$ cat src/rtl/watch_pkg.sv
// Shared time-field widths, limits and alarm FSM state encoding.
package watch_pkg;
  localparam int HOUR_W = 5;
  localparam int MIN_W  = 6;
  localparam logic [HOUR_W-1:0] HOUR_MAX = 5'd23;
  localparam logic [MIN_W-1:0]  MIN_MAX  = 6'd59;

  typedef logic [1:0] state_t;
  localparam state_t ST_IDLE    = 2'd0;
  localparam state_t ST_RINGING = 2'd1;
  localparam state_t ST_SNOOZED = 2'd2;
endpackage

$ cat src/rtl/btn_edge.sv
// Rising-edge detector: one-cycle pulse when the level goes 0 -> 1 between samples.
module btn_edge (
  input  logic clk,
  input  logic i_rst,
  input  logic i_btn,
  output logic o_pulse
);
  logic r_prev;

  always_ff @(posedge clk) begin
    if (i_rst) r_prev <= 1'b0;
    else       r_prev <= i_btn;
  end

  assign o_pulse = i_btn & ~r_prev;
endmodule

$ cat src/rtl/multi_alarm_ctrl.sv
// Multi-slot alarm clock controller: per-slot time edit/arm plus ring/snooze FSM.
module multi_alarm_ctrl import watch_pkg::*; #(
  parameter  int N_ALARM    = 4,
  parameter  int BEEP_SEC   = 30,
  parameter  int SNOOZE_MIN = 5,
  parameter  int MAX_SNOOZE = 3,
  localparam int SEL_W      = (N_ALARM > 1) ? $clog2(N_ALARM) : 1
) (
  input  logic               clk,
  input  logic               resetTime,
  input  logic               sec_tick,
  input  logic               min_tick,
  input  logic [HOUR_W-1:0]  cur_hour,
  input  logic [MIN_W-1:0]   cur_min,
  input  logic [SEL_W-1:0]   sel,
  input  logic               setValue,
  input  logic               upTime,
  input  logic               nextDigit,
  input  logic               armToggle,
  input  logic               stop,
  input  logic               snooze,
  output logic [HOUR_W-1:0]  disp_hour,
  output logic [MIN_W-1:0]   disp_min,
  output logic               edit_field,
  output logic [N_ALARM-1:0] armed,
  output logic               alarmBeep,
  output logic [SEL_W-1:0]   ring_idx
);
  localparam int BEEP_W = $clog2(BEEP_SEC + 1);
  localparam int SNZ_W  = $clog2(SNOOZE_MIN + 1);
  localparam int CNT_W  = $clog2(MAX_SNOOZE + 1);

  logic [3:0] w_btn, w_edge;
  logic       w_up, w_nd, w_arm, w_snz;

  // Bit order: upTime, nextDigit, armToggle, snooze.
  assign w_btn = {snooze, armToggle, nextDigit, upTime};
  btn_edge u_btn [3:0] (.clk(clk), .i_rst(resetTime), .i_btn(w_btn), .o_pulse(w_edge));
  assign {w_snz, w_arm, w_nd, w_up} = w_edge;

  logic [N_ALARM-1:0][HOUR_W-1:0] r_hour;
  logic [N_ALARM-1:0][MIN_W-1:0]  r_min;
  logic [N_ALARM-1:0]             r_armed;
  logic                           r_field, r_set_prev;
  logic                           w_sel_ok, w_set_rise, w_field;

  assign w_sel_ok   = 32'(sel) < N_ALARM;
  assign w_set_rise = setValue & ~r_set_prev;
  // An increment in the same cycle edit mode opens lands on the hour field.
  assign w_field    = w_set_rise ? 1'b0 : r_field;

  always_ff @(posedge clk) begin
    if (resetTime) begin
      r_hour     <= '0;
      r_min      <= '0;
      r_armed    <= '0;
      r_field    <= 1'b0;
      r_set_prev <= 1'b0;
    end else begin
      r_set_prev <= setValue;
      if (w_arm && w_sel_ok) r_armed[sel] <= ~r_armed[sel];
      if (w_set_rise)                r_field <= 1'b0;
      else if (setValue && w_nd)     r_field <= ~r_field;
      if (setValue && w_up && w_sel_ok) begin
        if (!w_field) r_hour[sel] <= (r_hour[sel] == HOUR_MAX) ? '0 : r_hour[sel] + 1'b1;
        else          r_min[sel]  <= (r_min[sel] == MIN_MAX)   ? '0 : r_min[sel] + 1'b1;
      end
    end
  end

  logic             w_hit;
  logic [SEL_W-1:0] w_hit_idx;

  // Descending scan so the lowest matching slot wins.
  always_comb begin
    w_hit     = 1'b0;
    w_hit_idx = '0;
    for (int i = N_ALARM - 1; i >= 0; i--) begin
      if (r_armed[i] && r_hour[i] == cur_hour && r_min[i] == cur_min) begin
        w_hit     = 1'b1;
        w_hit_idx = SEL_W'(i);
      end
    end
  end

  state_t           r_state;
  logic [SEL_W-1:0] r_idx;
  logic [BEEP_W-1:0] r_beep;
  logic [SNZ_W-1:0] r_snz_min;
  logic [CNT_W-1:0] r_snz_cnt;
  logic             w_disarm, w_end;

  assign w_disarm = w_arm && w_sel_ok && (sel == r_idx) && r_armed[r_idx];
  assign w_end    = w_disarm || stop;

  always_ff @(posedge clk) begin
    if (resetTime) begin
      r_state   <= ST_IDLE;
      r_idx     <= '0;
      r_beep    <= '0;
      r_snz_min <= '0;
      r_snz_cnt <= '0;
    end else begin
      case (r_state)
        ST_IDLE: if (min_tick && w_hit) begin
          r_state   <= ST_RINGING;
          r_idx     <= w_hit_idx;
          r_beep    <= '0;
          r_snz_cnt <= '0;
        end
        ST_RINGING: begin
          if (w_end) begin
            r_state <= ST_IDLE;
            r_idx   <= '0;
          end else if (w_snz) begin
            if (r_snz_cnt < CNT_W'(MAX_SNOOZE)) begin
              r_state   <= ST_SNOOZED;
              r_snz_cnt <= r_snz_cnt + 1'b1;
              r_snz_min <= '0;
            end else begin
              r_state <= ST_IDLE;
              r_idx   <= '0;
            end
          end else if (sec_tick) begin
            if (r_beep == BEEP_W'(BEEP_SEC - 1)) begin
              r_state <= ST_IDLE;
              r_idx   <= '0;
            end else begin
              r_beep <= r_beep + 1'b1;
            end
          end
        end
        ST_SNOOZED: begin
          if (w_end) begin
            r_state <= ST_IDLE;
            r_idx   <= '0;
          end else if (min_tick) begin
            if (r_snz_min == SNZ_W'(SNOOZE_MIN - 1)) begin
              r_state <= ST_RINGING;
              r_beep  <= '0;
            end else begin
              r_snz_min <= r_snz_min + 1'b1;
            end
          end
        end
        default: begin
          r_state <= ST_IDLE;
          r_idx   <= '0;
        end
      endcase
    end
  end

  assign disp_hour  = w_sel_ok ? r_hour[sel] : '0;
  assign disp_min   = w_sel_ok ? r_min[sel]  : '0;
  assign edit_field = r_field;
  assign armed      = r_armed;
  assign alarmBeep  = (r_state == ST_RINGING);
  assign ring_idx   = r_idx;
endmodule

$ cat config.mk
export PLATFORM = asap7
export DESIGN_NAME = multi_alarm_ctrl
export DESIGN_NICKNAME = d
export VERILOG_FILES = /design/src/rtl/watch_pkg.sv /design/src/rtl/btn_edge.sv /design/src/rtl/multi_alarm_ctrl.sv
export SDC_FILE = /design/constraint.sdc
export NUM_CORES = 1
export LEC_CHECK = 0
export BUFFER_PORTS_ARGS = -buffer_cell BUFx2_ASAP7_75t_R
export CORE_ASPECT_RATIO = 1.25
export CORE_UTILIZATION = 40
export CORNER = BC
export DETAILED_ROUTE_END_ITERATION = 16
export PLACE_DENSITY_LB_ADDON = 0.05
export SLEW_MARGIN = 20
export SYNTH_ARGS = -nofsm -noshare
export SYNTH_HDL_FRONTEND = slang
export SYNTH_HIERARCHICAL = 1
export SYNTH_MINIMUM_KEEP_SIZE = 0
export SYNTH_SLANG_ARGS = --single-unit
$ cat constraint.sdc
# times in ps, capacitances in fF
create_clock -name clk -period 290 [get_ports clk]
set_clock_uncertainty 15 [all_clocks]
set_input_delay 58 -clock clk [delete_from_list [all_inputs] [get_ports clk]]
set_output_delay 58 -clock clk [all_outputs]
set_load 2 [all_outputs]
==> metrics.md, run 1 <==
| Metric | Value |
|---|---|
| Status | `finished clean` |
| Layout Cells excl Fill | `663` |
| H-tree levels | `3` |
| Fmax | `3650 MHz` |
| DP HPWL | `1140 um` |
| Max VDD drop | `0.00253 V` |
| Die area | `222 sq um` |
| # placed instances | `648` |
| DR vias | `4,696` |
| Compound-Gate Fraction of Synth Area | `28.2%` |
| Skew-Pair Late Insertion Delay | `47 ps` |
| Number of I/O port buffers | `41` |
| Post-synthesis register bit count | `68` |
| Top FF cell, synth | `DFFHQNx1` |
| Syn Inst Count | `521` |
| CP cell instances | `BUFx2 > BUFx6f > NAND2x1 > OA211x2 > AO21x1 > BUFx2` |
| DRT iter0 DRCs | `99` |
| DRC | `0` |
| Syn nets | `544` |
| Power per standard cell area | `10,200 nW/um^2` |
| Starting Density | `40.5%` |
| Avg Inst Size Synth | `0.127 sq um` |
| XOR/XNOR Fraction of Synth Area | `9.07%` |
| Final WL | `1530 um` |
| CTS tree | `done` |
| Critical path class | `in2out` |
| RSZ-0062 raised after global routing | `false` |
| Max-slew violations | `0` |
| Mapped cell area | `66.4 sq um` |
| Initial DRT Pass Iterations | `4` |
| MaxCap Viol Count | `0` |
| Final Hold Fails | `0` |
| CP max-delay cell | `AO21x1` |
| Top post-synthesis cells by count | `DFFHQNx1, INVx1, NAND2x1, OA211x2, AO21x1` |
| Inserted Clock Buffers | `9` |
| Row count | `53` |
| Root Driver | `BUFx4` |
| Setup TNS | `0 ps` |
| First-pass GRT wire length | `2300 um` |
| Post-CTS Setup Bufs | `0` |
| Finished Core Util | `43.9%` |
| Power, Total | `0.732 mW` |
| Setup-failing EPs final | `0` |
| Post-synthesis sequential area ratio | `29.9%` |
| Post-layout min period | `274 ps` |
| Crit share post-route | `94.6%` |
| Adder-cell share of the synthesized area | `0%` |
| Worst EP required | `217 ps` |
| Final Wtd Congestion | `0.557` |
| Max incr delay on CP | `35 ps` |
| Worst-Margin Slew | `88.9 ps` |
| Worst path arrival time | `201 ps` |
| Simple-gate share of the synthesized area | `23.8%` |
| Post-CTS Hold Buffers | `0` |
| Detail Route Antenna Nets | `0` |
| Max-slew headroom | `72.2%` |
| Clk buf depth | `2` |
| CTS sink cnt | `68` |
| Post-synth top area share | `29.9%` |
| Die X | `13.5 um` |
| Routed len/inst | `2.30 um` |
| Total track usage | `8.62%` |
| Core area | `164 sq um` |
| Pin count of the biggest net entering global routing | `43` |
| Nets | `576` |
| Area Overhead vs Synth | `8.43%` |
| Total gr overflow | `0` |
| Unique masters post-synth | `42` |
| Count leader, synth | `DFFHQNx1` |
| Post-CTS Resized | `0` |
| Share of cells above drive strength 1 | `40.2%` |
| Diodes inserted | `0` |
| I/O pin count | `42` |
| Vias in the first global route | `4,216` |
| Min-delay worst type | `in2reg` |
| Async set or reset register ratio after synthesis | `0%` |
| Dominant cells by area after synthesis | `DFFHQNx1, OA211x2, XNOR2x2` |
| Yosys warnings | `36` |
| Startpoint types | `input pin` |
| Yosys top cell by area | `DFFHQNx1` |
| Die H | `16.4 um` |
| Most common cell type on the critical path | `BUFx2` |
| Largest family of logic cells by synthesized area | `compound AO/OA/AOI/OAI gates` |
| Vias/cell | `7.08` |
| CTS clk-pin slew, worst paths | `16 ps` |
| Static Leak | `47.3 nW` |
| CP endpoint kind | `output port` |
| CP Max Fanout | `15` |
[through the flow]
step	area [sq um]	setup WS, ps	hold WS [ps]
after global routing	72.0	12.8	5.90
after floorplan	66.4	39.3	24.1
after detailed placement	70.5	14.2	25.9
after global placement	70.5	15.4	25.7
final	72.0	15.7	8.96
after CTS	72.0	18.4	7.24
[flip-flops by register name, indices dropped and copies added (netlist names)]
signal	cells
armed	4
u_btn/r_prev	4
r_beep	5
r_snz_min	3
edit_field	1
r_min	24
r_snz_cnt	2
r_hour	20
r_state	2
r_set_prev	1
ring_idx	2
[path summary, 6_finish.rpt]
kind	start	to	slack, ps	cells past startpoint
max	sel[0]	disp_min[2]	16	6
min	nextDigit	u_btn[1]/r_prev$_SDFF_PP0_	9	2
max reg2reg	r_state[0]$_SDFFE_PP0P_	ring_idx[0]$_SDFFE_PP0P_	48	7
min reg2reg	r_snz_min[2]$_SDFFE_PP0P_	r_snz_min[2]$_SDFFE_PP0P_	25	1
[metal layers]
metal  up-vias  track usage [%]  routed length [um]
M7           -                0                   0
M6           0                0                   0
M1        1862                -                   -
M4          32             2.42                 104
M3         189             17.7                 774
M5           0             2.45                  38
M2        2613             19.4                 608
[critical path, delay by kind of cell]
kind | cells | cell delay, ps
buffers and inverters | 3 | 68
AO/OA/AOI/OAI | 2 | 61
AND/OR/NAND/NOR | 1 | 7
[area by class of cell]
type / count / area (sq um)
timing repair buffer: 52 / 4.13
sequential: 68 / 19.8
inverter: 63 / 2.86
clock inverter: 1 / 0.0729
fill: 842 / 91.8
clock buffer: 14 / 1.41
multi-input combinational: 359 / 40.6
tap: 106 / 3.09
[layout by cell type, fill, tap and decap left out, types with 8 or more instances in the layout]
cell type,n
AO21x1,34
OA21x2,10
BUFx2,43
NOR2x1,19
DFFHQNx1,68
OR3x1,12
INVx1,56
OA211x2,51
AND2x4,10
NAND2x1,51
BUFx3,8
BUFx4,9
AOI21x1,18
AO211x2,8
AND2x2,27
AND3x1,18
XNOR2x2,29
OR4x1,12
[cells by family (layout without fill, tap and decap cells)]
kind of cell,after synthesis,in the layout
buf+inv,94,130
simple gates,167,167
compound gates,155,155
xor+xnor,37,37
flops,68,68
[where the power goes]
part | switching, mW | total (mW) | internal, mW
clock | 0.129 | 0.238 | 0.109
sequential | 0.00736 | 0.367 | 0.360
combinational | 0.0657 | 0.127 | 0.0615
Power figures use the tool's default switching activity.
==> run 2: changes to the inputs <==
- CORE_ASPECT_RATIO: 1.25 -> not set
==> metrics.md, run 2 (synthesis results as in run 1) <==
| Metric | Value |
|---|---|
| Area Overhead vs Synth | `8.70% (was 8.43%)` |
| Crit share post-route | `93.5% (was 94.6%)` |
| Final Hold Fails | `0 (unchanged)` |
| Net Sw Frac | `25.9% (was 27.6%)` |
| DRT iter0 DRCs | `140 (was 99)` |
| Reg power frac | `45.4% (was 50.1%)` |
| Most common cell after layout, fill and taps aside | `DFFHQNx1 (unchanged)` |
| Worst EP required | `217 ps (about the same)` |
| Worst-Margin Slew | `87.6 ps (was 88.9 ps)` |
| Internal power | `0.598 mW (was 0.530 mW)` |
| Total track usage | `8.42% (was 8.62%)` |
| Diodes inserted | `0 (unchanged)` |
| CTS sink cnt | `68 (unchanged)` |
| Nets | `576 (unchanged)` |
| Commonest non-fill, non-tap cells in the layout | `DFFHQNx1, INVx1, NAND2x1, OA211x2, BUFx2 (unchanged)` |
| Combinational fraction of design power | `15.8% (was 17.4%)` |
| Routed len/inst | `2.34 um (was 2.30 um)` |
| CP Max Fanout | `17 (was 15)` |
| Starting Density | `40.7% (was 40.5%)` |
| CP max-delay cell | `AO21x1 (unchanged)` |
| First-pass GRT wire length | `2360 um (was 2300 um)` |
| Fmax | `3690 MHz (was 3650 MHz)` |
| Detail Route Antenna Nets | `0 (unchanged)` |
| CP cell instances | `BUFx2 > BUFx3 > NAND2x1 > OA211x2 > AO21x1 > BUFx2 (was BUFx2 > BUFx6f > NAND2x1 > OA211x2 > AO21x1 > BUFx2)` |
| Max-slew headroom | `72.6% (was 72.2%)` |
| CP endpoint kind | `output port (unchanged)` |
| Largest regs | `r_min (24), r_hour (20), r_beep (5) (unchanged)` |
| Pin count of the biggest net entering global routing | `35 (was 43)` |
| Share of cells above drive strength 1 | `40.2% (unchanged)` |
| Core area | `163 sq um (was 164 sq um)` |
| WL M3 | `731 um (was 774 um)` |
| Register area | `19.8 sq um (unchanged)` |
| Total gr overflow | `0 (unchanged)` |
| Root Driver | `BUFx4 (unchanged)` |
| # fillers | `874 (was 842)` |
| Power per standard cell area | `11,200 nW/um^2 (was 10,200 nW/um^2)` |
| Clock power frac | `38.8% (was 32.5%)` |
| Post-CTS Setup Bufs | `0 (unchanged)` |
| Vias in the first global route | `4,502 (was 4,216)` |
| Switching pwr | `0.209 mW (was 0.202 mW)` |
| Post-layout min period | `271 ps (was 274 ps)` |
| MaxCap Viol Count | `0 (unchanged)` |
| DR top layer | `M5 (unchanged)` |
| DR vias | `4,791 (was 4,696)` |
| Post-CTS Hold Buffers | `0 (unchanged)` |
| Most common cell type on the critical path | `BUFx2 (unchanged)` |
| Min-delay worst type | `in2reg (unchanged)` |
| RSZ-0062 raised after global routing | `false (unchanged)` |
| Skew-Pair Late Insertion Delay | `47 ps (about the same)` |
| M4 routed WL | `77 um (was 104 um)` |
| CP Buf/Inv Count | `3 (unchanged)` |
| Inserted Clock Buffers | `9 (unchanged)` |
| Startpoint types | `input pin (unchanged)` |
| Final WL | `1520 um (was 1530 um)` |
| Post-CTS Resized | `0 (unchanged)` |
| Max-slew violations | `0 (unchanged)` |
| Setup TNS | `0 ps (unchanged)` |
| Max VDD drop | `0.00320 V (was 0.00253 V)` |
| Wl on M2 | `661 um (was 608 um)` |
| Setup-failing EPs final | `0 (unchanged)` |
| Worst path arrival time | `198 ps (was 201 ps)` |
| Largest register FFs | `24 (unchanged)` |
| Pre-CTS setup slack | `15.8 ps (was 14.2 ps)` |
| Die area | `221 sq um (was 222 sq um)` |
| Clk buf depth | `2 (unchanged)` |
| Max incr delay on CP | `33 ps (was 35 ps)` |
| PnR worst setup slack | `18.9 ps (was 15.7 ps)` |
| H-tree levels | `3 (unchanged)` |
| Static Leak | `47.9 nW (was 47.3 nW)` |
| Row count | `47 (was 53)` |
| Initial DRT Pass Iterations | `3 (was 4)` |
| CTS tree | `done (unchanged)` |
| Die H | `14.9 um (was 16.4 um)` |
| Crit path max-delay family | `buffers and inverters (unchanged)` |
| CTS clk-pin slew, worst paths | `17 ps (was 16 ps)` |
| Die X | `14.9 um (was 13.5 um)` |
| Multi-input logic area | `40.6 sq um (unchanged)` |
| Vias/cell | `7.36 (was 7.08)` |
| Number of I/O port buffers | `41 (unchanged)` |
| Final Wtd Congestion | `0.559 (was 0.557)` |
| DP HPWL | `1160 um (was 1140 um)` |
| I/O pin count | `42 (unchanged)` |
| Status | `finished clean (unchanged)` |
| DRC | `0 (unchanged)` |
| Reg with most FFs | `r_min (unchanged)` |
| Critical path class | `in2out (unchanged)` |
-- run 2: cell types whose count changed in the layout (fill, tap and decap cells not counted) --
cell | before | now
BUFx12 | 0 | 4
BUFx2 | 43 | 41
BUFx3 | 8 | 9
BUFx4f | 3 | 1
BUFx6f | 3 | 2
INVx3 | 1 | 0
INVx5 | 0 | 1
-- run 2: layout make-up --
cell class | count | area share [%]
Inverter | 63 | 3.96
Multi-Input combinational cell | 359 | 56.3
Clock inverter | 1 | 0.141
Sequential cell | 68 | 27.5
Clock buffer | 14 | 2.73
Timing Repair Buffer | 52 | 5.64
Tap cell | 94 | 3.80
-- run 2: worst paths after layout --
check                                               start                    endpoint  slack [ps]  depth (start not counted)
worst min-delay path                               upTime  u_btn[0]/r_prev$_SDFF_PP0_           8                          2
worst max register to register    r_state[0]$_SDFFE_PP0P_    ring_idx[0]$_SDFFE_PP0P_          47                          7
worst max-delay path                               sel[0]                 disp_min[2]          19                          6
worst min register to register  r_snz_min[2]$_SDFFE_PP0P_   r_snz_min[2]$_SDFFE_PP0P_          26                          1
-- run 2: power by group through the flow --
stage / combinational, mW / clock, mW / sequential [mW]
finish: 0.127 / 0.313 / 0.367
global route: 0.133 / 0.326 / 0.367
CTS: 0.128 / 0.317 / 0.367
detailed placement: 0.127 / 0 / 0.380
global placement: 0.127 / 0 / 0.380
floorplan: 0.105 / 0 / 0.378
-- run 2: per-layer routing --
metal	track usage (%)	vias up
M7	0	-
M6	0	0
M5	3.12	0
M4	1.83	44
M3	16.6	205
M2	19.4	2684
M1	-	1858
-- run 2: through the flow --
| step | utilization, % | cells | hold slack (ps) | instance area, sq um | power (mW) |
|---|---|---|---|---|---|
| floorplan | - | 521 | 24.1 | 66.4 | 0.483 |
| global placement | 43.0 | 636 | 25.3 | 70.1 | 0.507 |
| detailed placement | 43.0 | 636 | 25.3 | 70.1 | 0.507 |
| CTS | 44.2 | 651 | 6.20 | 72.2 | 0.811 |
| global route | 44.2 | 651 | 4.83 | 72.2 | 0.826 |
| finish | 44.2 | 651 | 8.27 | 72.2 | 0.807 |
-- run 2: worst reg2reg max path: stages (launching register included) --
cell and delay (ps):
DFFHQNx1 55, INVx1 23, AND2x2 26, OA211x2 33, OA211x2 24, AO211x2 21
OR3x1 24, AOI21x1 9
==> run 3: changes to the inputs <==
- PLACE_DENSITY_LB_ADDON: 0.05 -> not set
==> metrics.md, run 3 (synthesis results as in run 1) <==
| Metric | Value |
|---|---|
| Status | `finished clean (unchanged)` |
| Root Driver | `BUFx4 (unchanged)` |
| Final WL | `1450 um (was 1520 um)` |
| CTS clk-pin slew, worst paths | `18 ps (was 17 ps)` |
| Starting Density | `40.7% (unchanged)` |
| Largest regs | `r_min (24), r_hour (20), r_beep (5) (unchanged)` |
| Max VDD drop | `0.00311 V (was 0.00320 V)` |
| Initial DRT Pass Iterations | `4 (was 3)` |
| RSZ-0062 raised after global routing | `false (unchanged)` |
| Crit path max-delay family | `compound AO/OA/AOI/OAI gates (was buffers and inverters)` |
| DP HPWL | `1080 um (was 1160 um)` |
| Routed len/inst | `2.22 um (was 2.34 um)` |
| CP Buf/Inv Count | `3 (unchanged)` |
| CP Max Fanout | `18 (was 17)` |
| I/O pin count | `42 (unchanged)` |
| Power, Total | `0.833 mW (was 0.807 mW)` |
| DRT iter0 DRCs | `157 (was 140)` |
| Largest register FFs | `24 (unchanged)` |
| Worst EP required | `217 ps (about the same)` |
| CTS tree | `done (unchanged)` |
| Post-CTS Hold Buffers | `0 (unchanged)` |
| Min-delay worst type | `in2reg (unchanged)` |
| Share of cells above drive strength 1 | `40.1% (was 40.2%)` |
| CTS sink cnt | `68 (unchanged)` |
| Final Hold Fails | `0 (unchanged)` |
| Vias in the first global route | `4,493 (was 4,502)` |
| Post-CTS Resized | `0 (unchanged)` |
| Reg with most FFs | `r_min (unchanged)` |
| Power per standard cell area | `11,500 nW/um^2 (was 11,200 nW/um^2)` |
| Most common cell type on the critical path | `BUFx2 (unchanged)` |
| Clk buf depth | `2 (unchanged)` |
| Worst path arrival time | `195 ps (was 198 ps)` |
| Die H | `14.9 um (unchanged)` |
| Post-CTS Setup Bufs | `0 (unchanged)` |
| Fmax | `3730 MHz (was 3690 MHz)` |
| H-tree levels | `3 (unchanged)` |
| Skew-Pair Late Insertion Delay | `47 ps (about the same)` |
| # fillers | `838 (was 874)` |
| Crit share post-route | `92.4% (was 93.5%)` |
| MaxCap Viol Count | `0 (unchanged)` |
| Static Leak | `48.2 nW (was 47.9 nW)` |
| Startpoint types | `input pin (unchanged)` |
| Row count | `47 (unchanged)` |
| First-pass GRT wire length | `2280 um (was 2360 um)` |
| Vias/cell | `7.32 (was 7.36)` |
| CP endpoint kind | `output port (unchanged)` |
| Most common cell after layout, fill and taps aside | `DFFHQNx1 (unchanged)` |
| Area Overhead vs Synth | `9.03% (was 8.70%)` |
| Core area | `163 sq um (unchanged)` |
| Critical path class | `in2out (unchanged)` |
| Post-layout min period | `268 ps (was 271 ps)` |
| Max-slew headroom | `73.7% (was 72.6%)` |
| Total track usage | `8.06% (was 8.42%)` |
| Nets | `574 (was 576)` |
| Die area | `221 sq um (unchanged)` |
| Pin count of the biggest net entering global routing | `37 (was 35)` |
| Worst-Margin Slew | `84.0 ps (was 87.6 ps)` |
| Setup TNS | `0 ps (unchanged)` |
| Inserted Clock Buffers | `9 (unchanged)` |
| Die X | `14.9 um (unchanged)` |
| CP cell instances | `BUFx2 > BUFx6f > NAND2x1 > OA211x2 > AO21x1 > BUFx2 (was BUFx2 > BUFx3 > NAND2x1 > OA211x2 > AO21x1 > BUFx2)` |
| Setup-failing EPs final | `0 (unchanged)` |
| Number of I/O port buffers | `41 (unchanged)` |
| Total gr overflow | `0 (unchanged)` |
| Max incr delay on CP | `34 ps (was 33 ps)` |
| Max-slew violations | `0 (unchanged)` |
| Detail Route Antenna Nets | `0 (unchanged)` |
| Commonest non-fill, non-tap cells in the layout | `DFFHQNx1, INVx1, NAND2x1, OA211x2, BUFx2 (unchanged)` |
| DR vias | `4,756 (was 4,791)` |
| CP max-delay cell | `AO21x1 (unchanged)` |
| DRC | `0 (unchanged)` |
| Diodes inserted | `0 (unchanged)` |
| Final Wtd Congestion | `0.582 (was 0.559)` |
==> run 3: area by class of cell <==
cell class,count,area (sq um),share of cell area (%)
inverters,63,2.86,3.95
repair buffers,50,4.01,5.54
clock buffers,13,2.10,2.90
clock inverters,3,0.248,0.342
well taps,94,2.74,3.79
flip-flops and latches,68,19.8,27.4
multi-input cells,359,40.6,56.1
==> run 3: through the flow <==
step | hold slack, ps | setup WS (ps) | std cells | area, sq um | utilization, %
2_1_floorplan | 24.1 | 39.3 | 521 | 66.4 | -
3_3_place_gp | 25.6 | 20.5 | 634 | 70.0 | 42.9
3_5_place_dp | 26.0 | 19.0 | 634 | 70.0 | 42.9
4_1_cts | 5.84 | 20.9 | 650 | 72.4 | 44.4
5_1_grt | 4.98 | 14.9 | 650 | 72.4 | 44.4
6_report | 8.21 | 21.9 | 650 | 72.4 | 44.4
==> run 3: layer usage <==
metal | part of all wire (%) | wire length [um] | track usage (%) | vias up
M1 | - | - | - | 1855
M2 | 41 | 599 | 18.2 | 2652
M3 | 50 | 717 | 16.5 | 210
M4 | 6.2 | 89 | 1.80 | 39
M5 | 2.7 | 39 | 2.53 | 0
M6 | 0 | 0 | 0 | 0
M7 | 0 | 0 | 0 | -
==> run 3: path summary, 6_finish.rpt <==
path / startpoint / to / slack (ps) / depth (start not counted)
max: sel[0] / disp_min[2] / 22 / 6
min: nextDigit / u_btn[1]/r_prev$_SDFF_PP0_ / 8 / 2
max reg2reg: r_hour[6]$_SDFFE_PP0P_ / r_snz_cnt[1]$_SDFFE_PP0P_ / 50 / 7
min reg2reg: r_snz_min[2]$_SDFFE_PP0P_ / r_snz_min[2]$_SDFFE_PP0P_ / 26 / 1
==> run 3: worst reg2reg max path, stage delays in order (launching register included) <==
cell and delay [ps]:
DFFHQNx1 50, XNOR2x2 31, OR4x1 27, OR4x1 28, AND3x2 22, AO221x1 26
AO21x1 17, AO32x1 23
==> run 3: where the power goes <==
group / internal [mW] / switching (mW) / leakage, nW
registers: 0.359 / 0.00728 / 11.2
clock network: 0.199 / 0.140 / 2.05
logic: 0.0609 / 0.0657 / 35.0
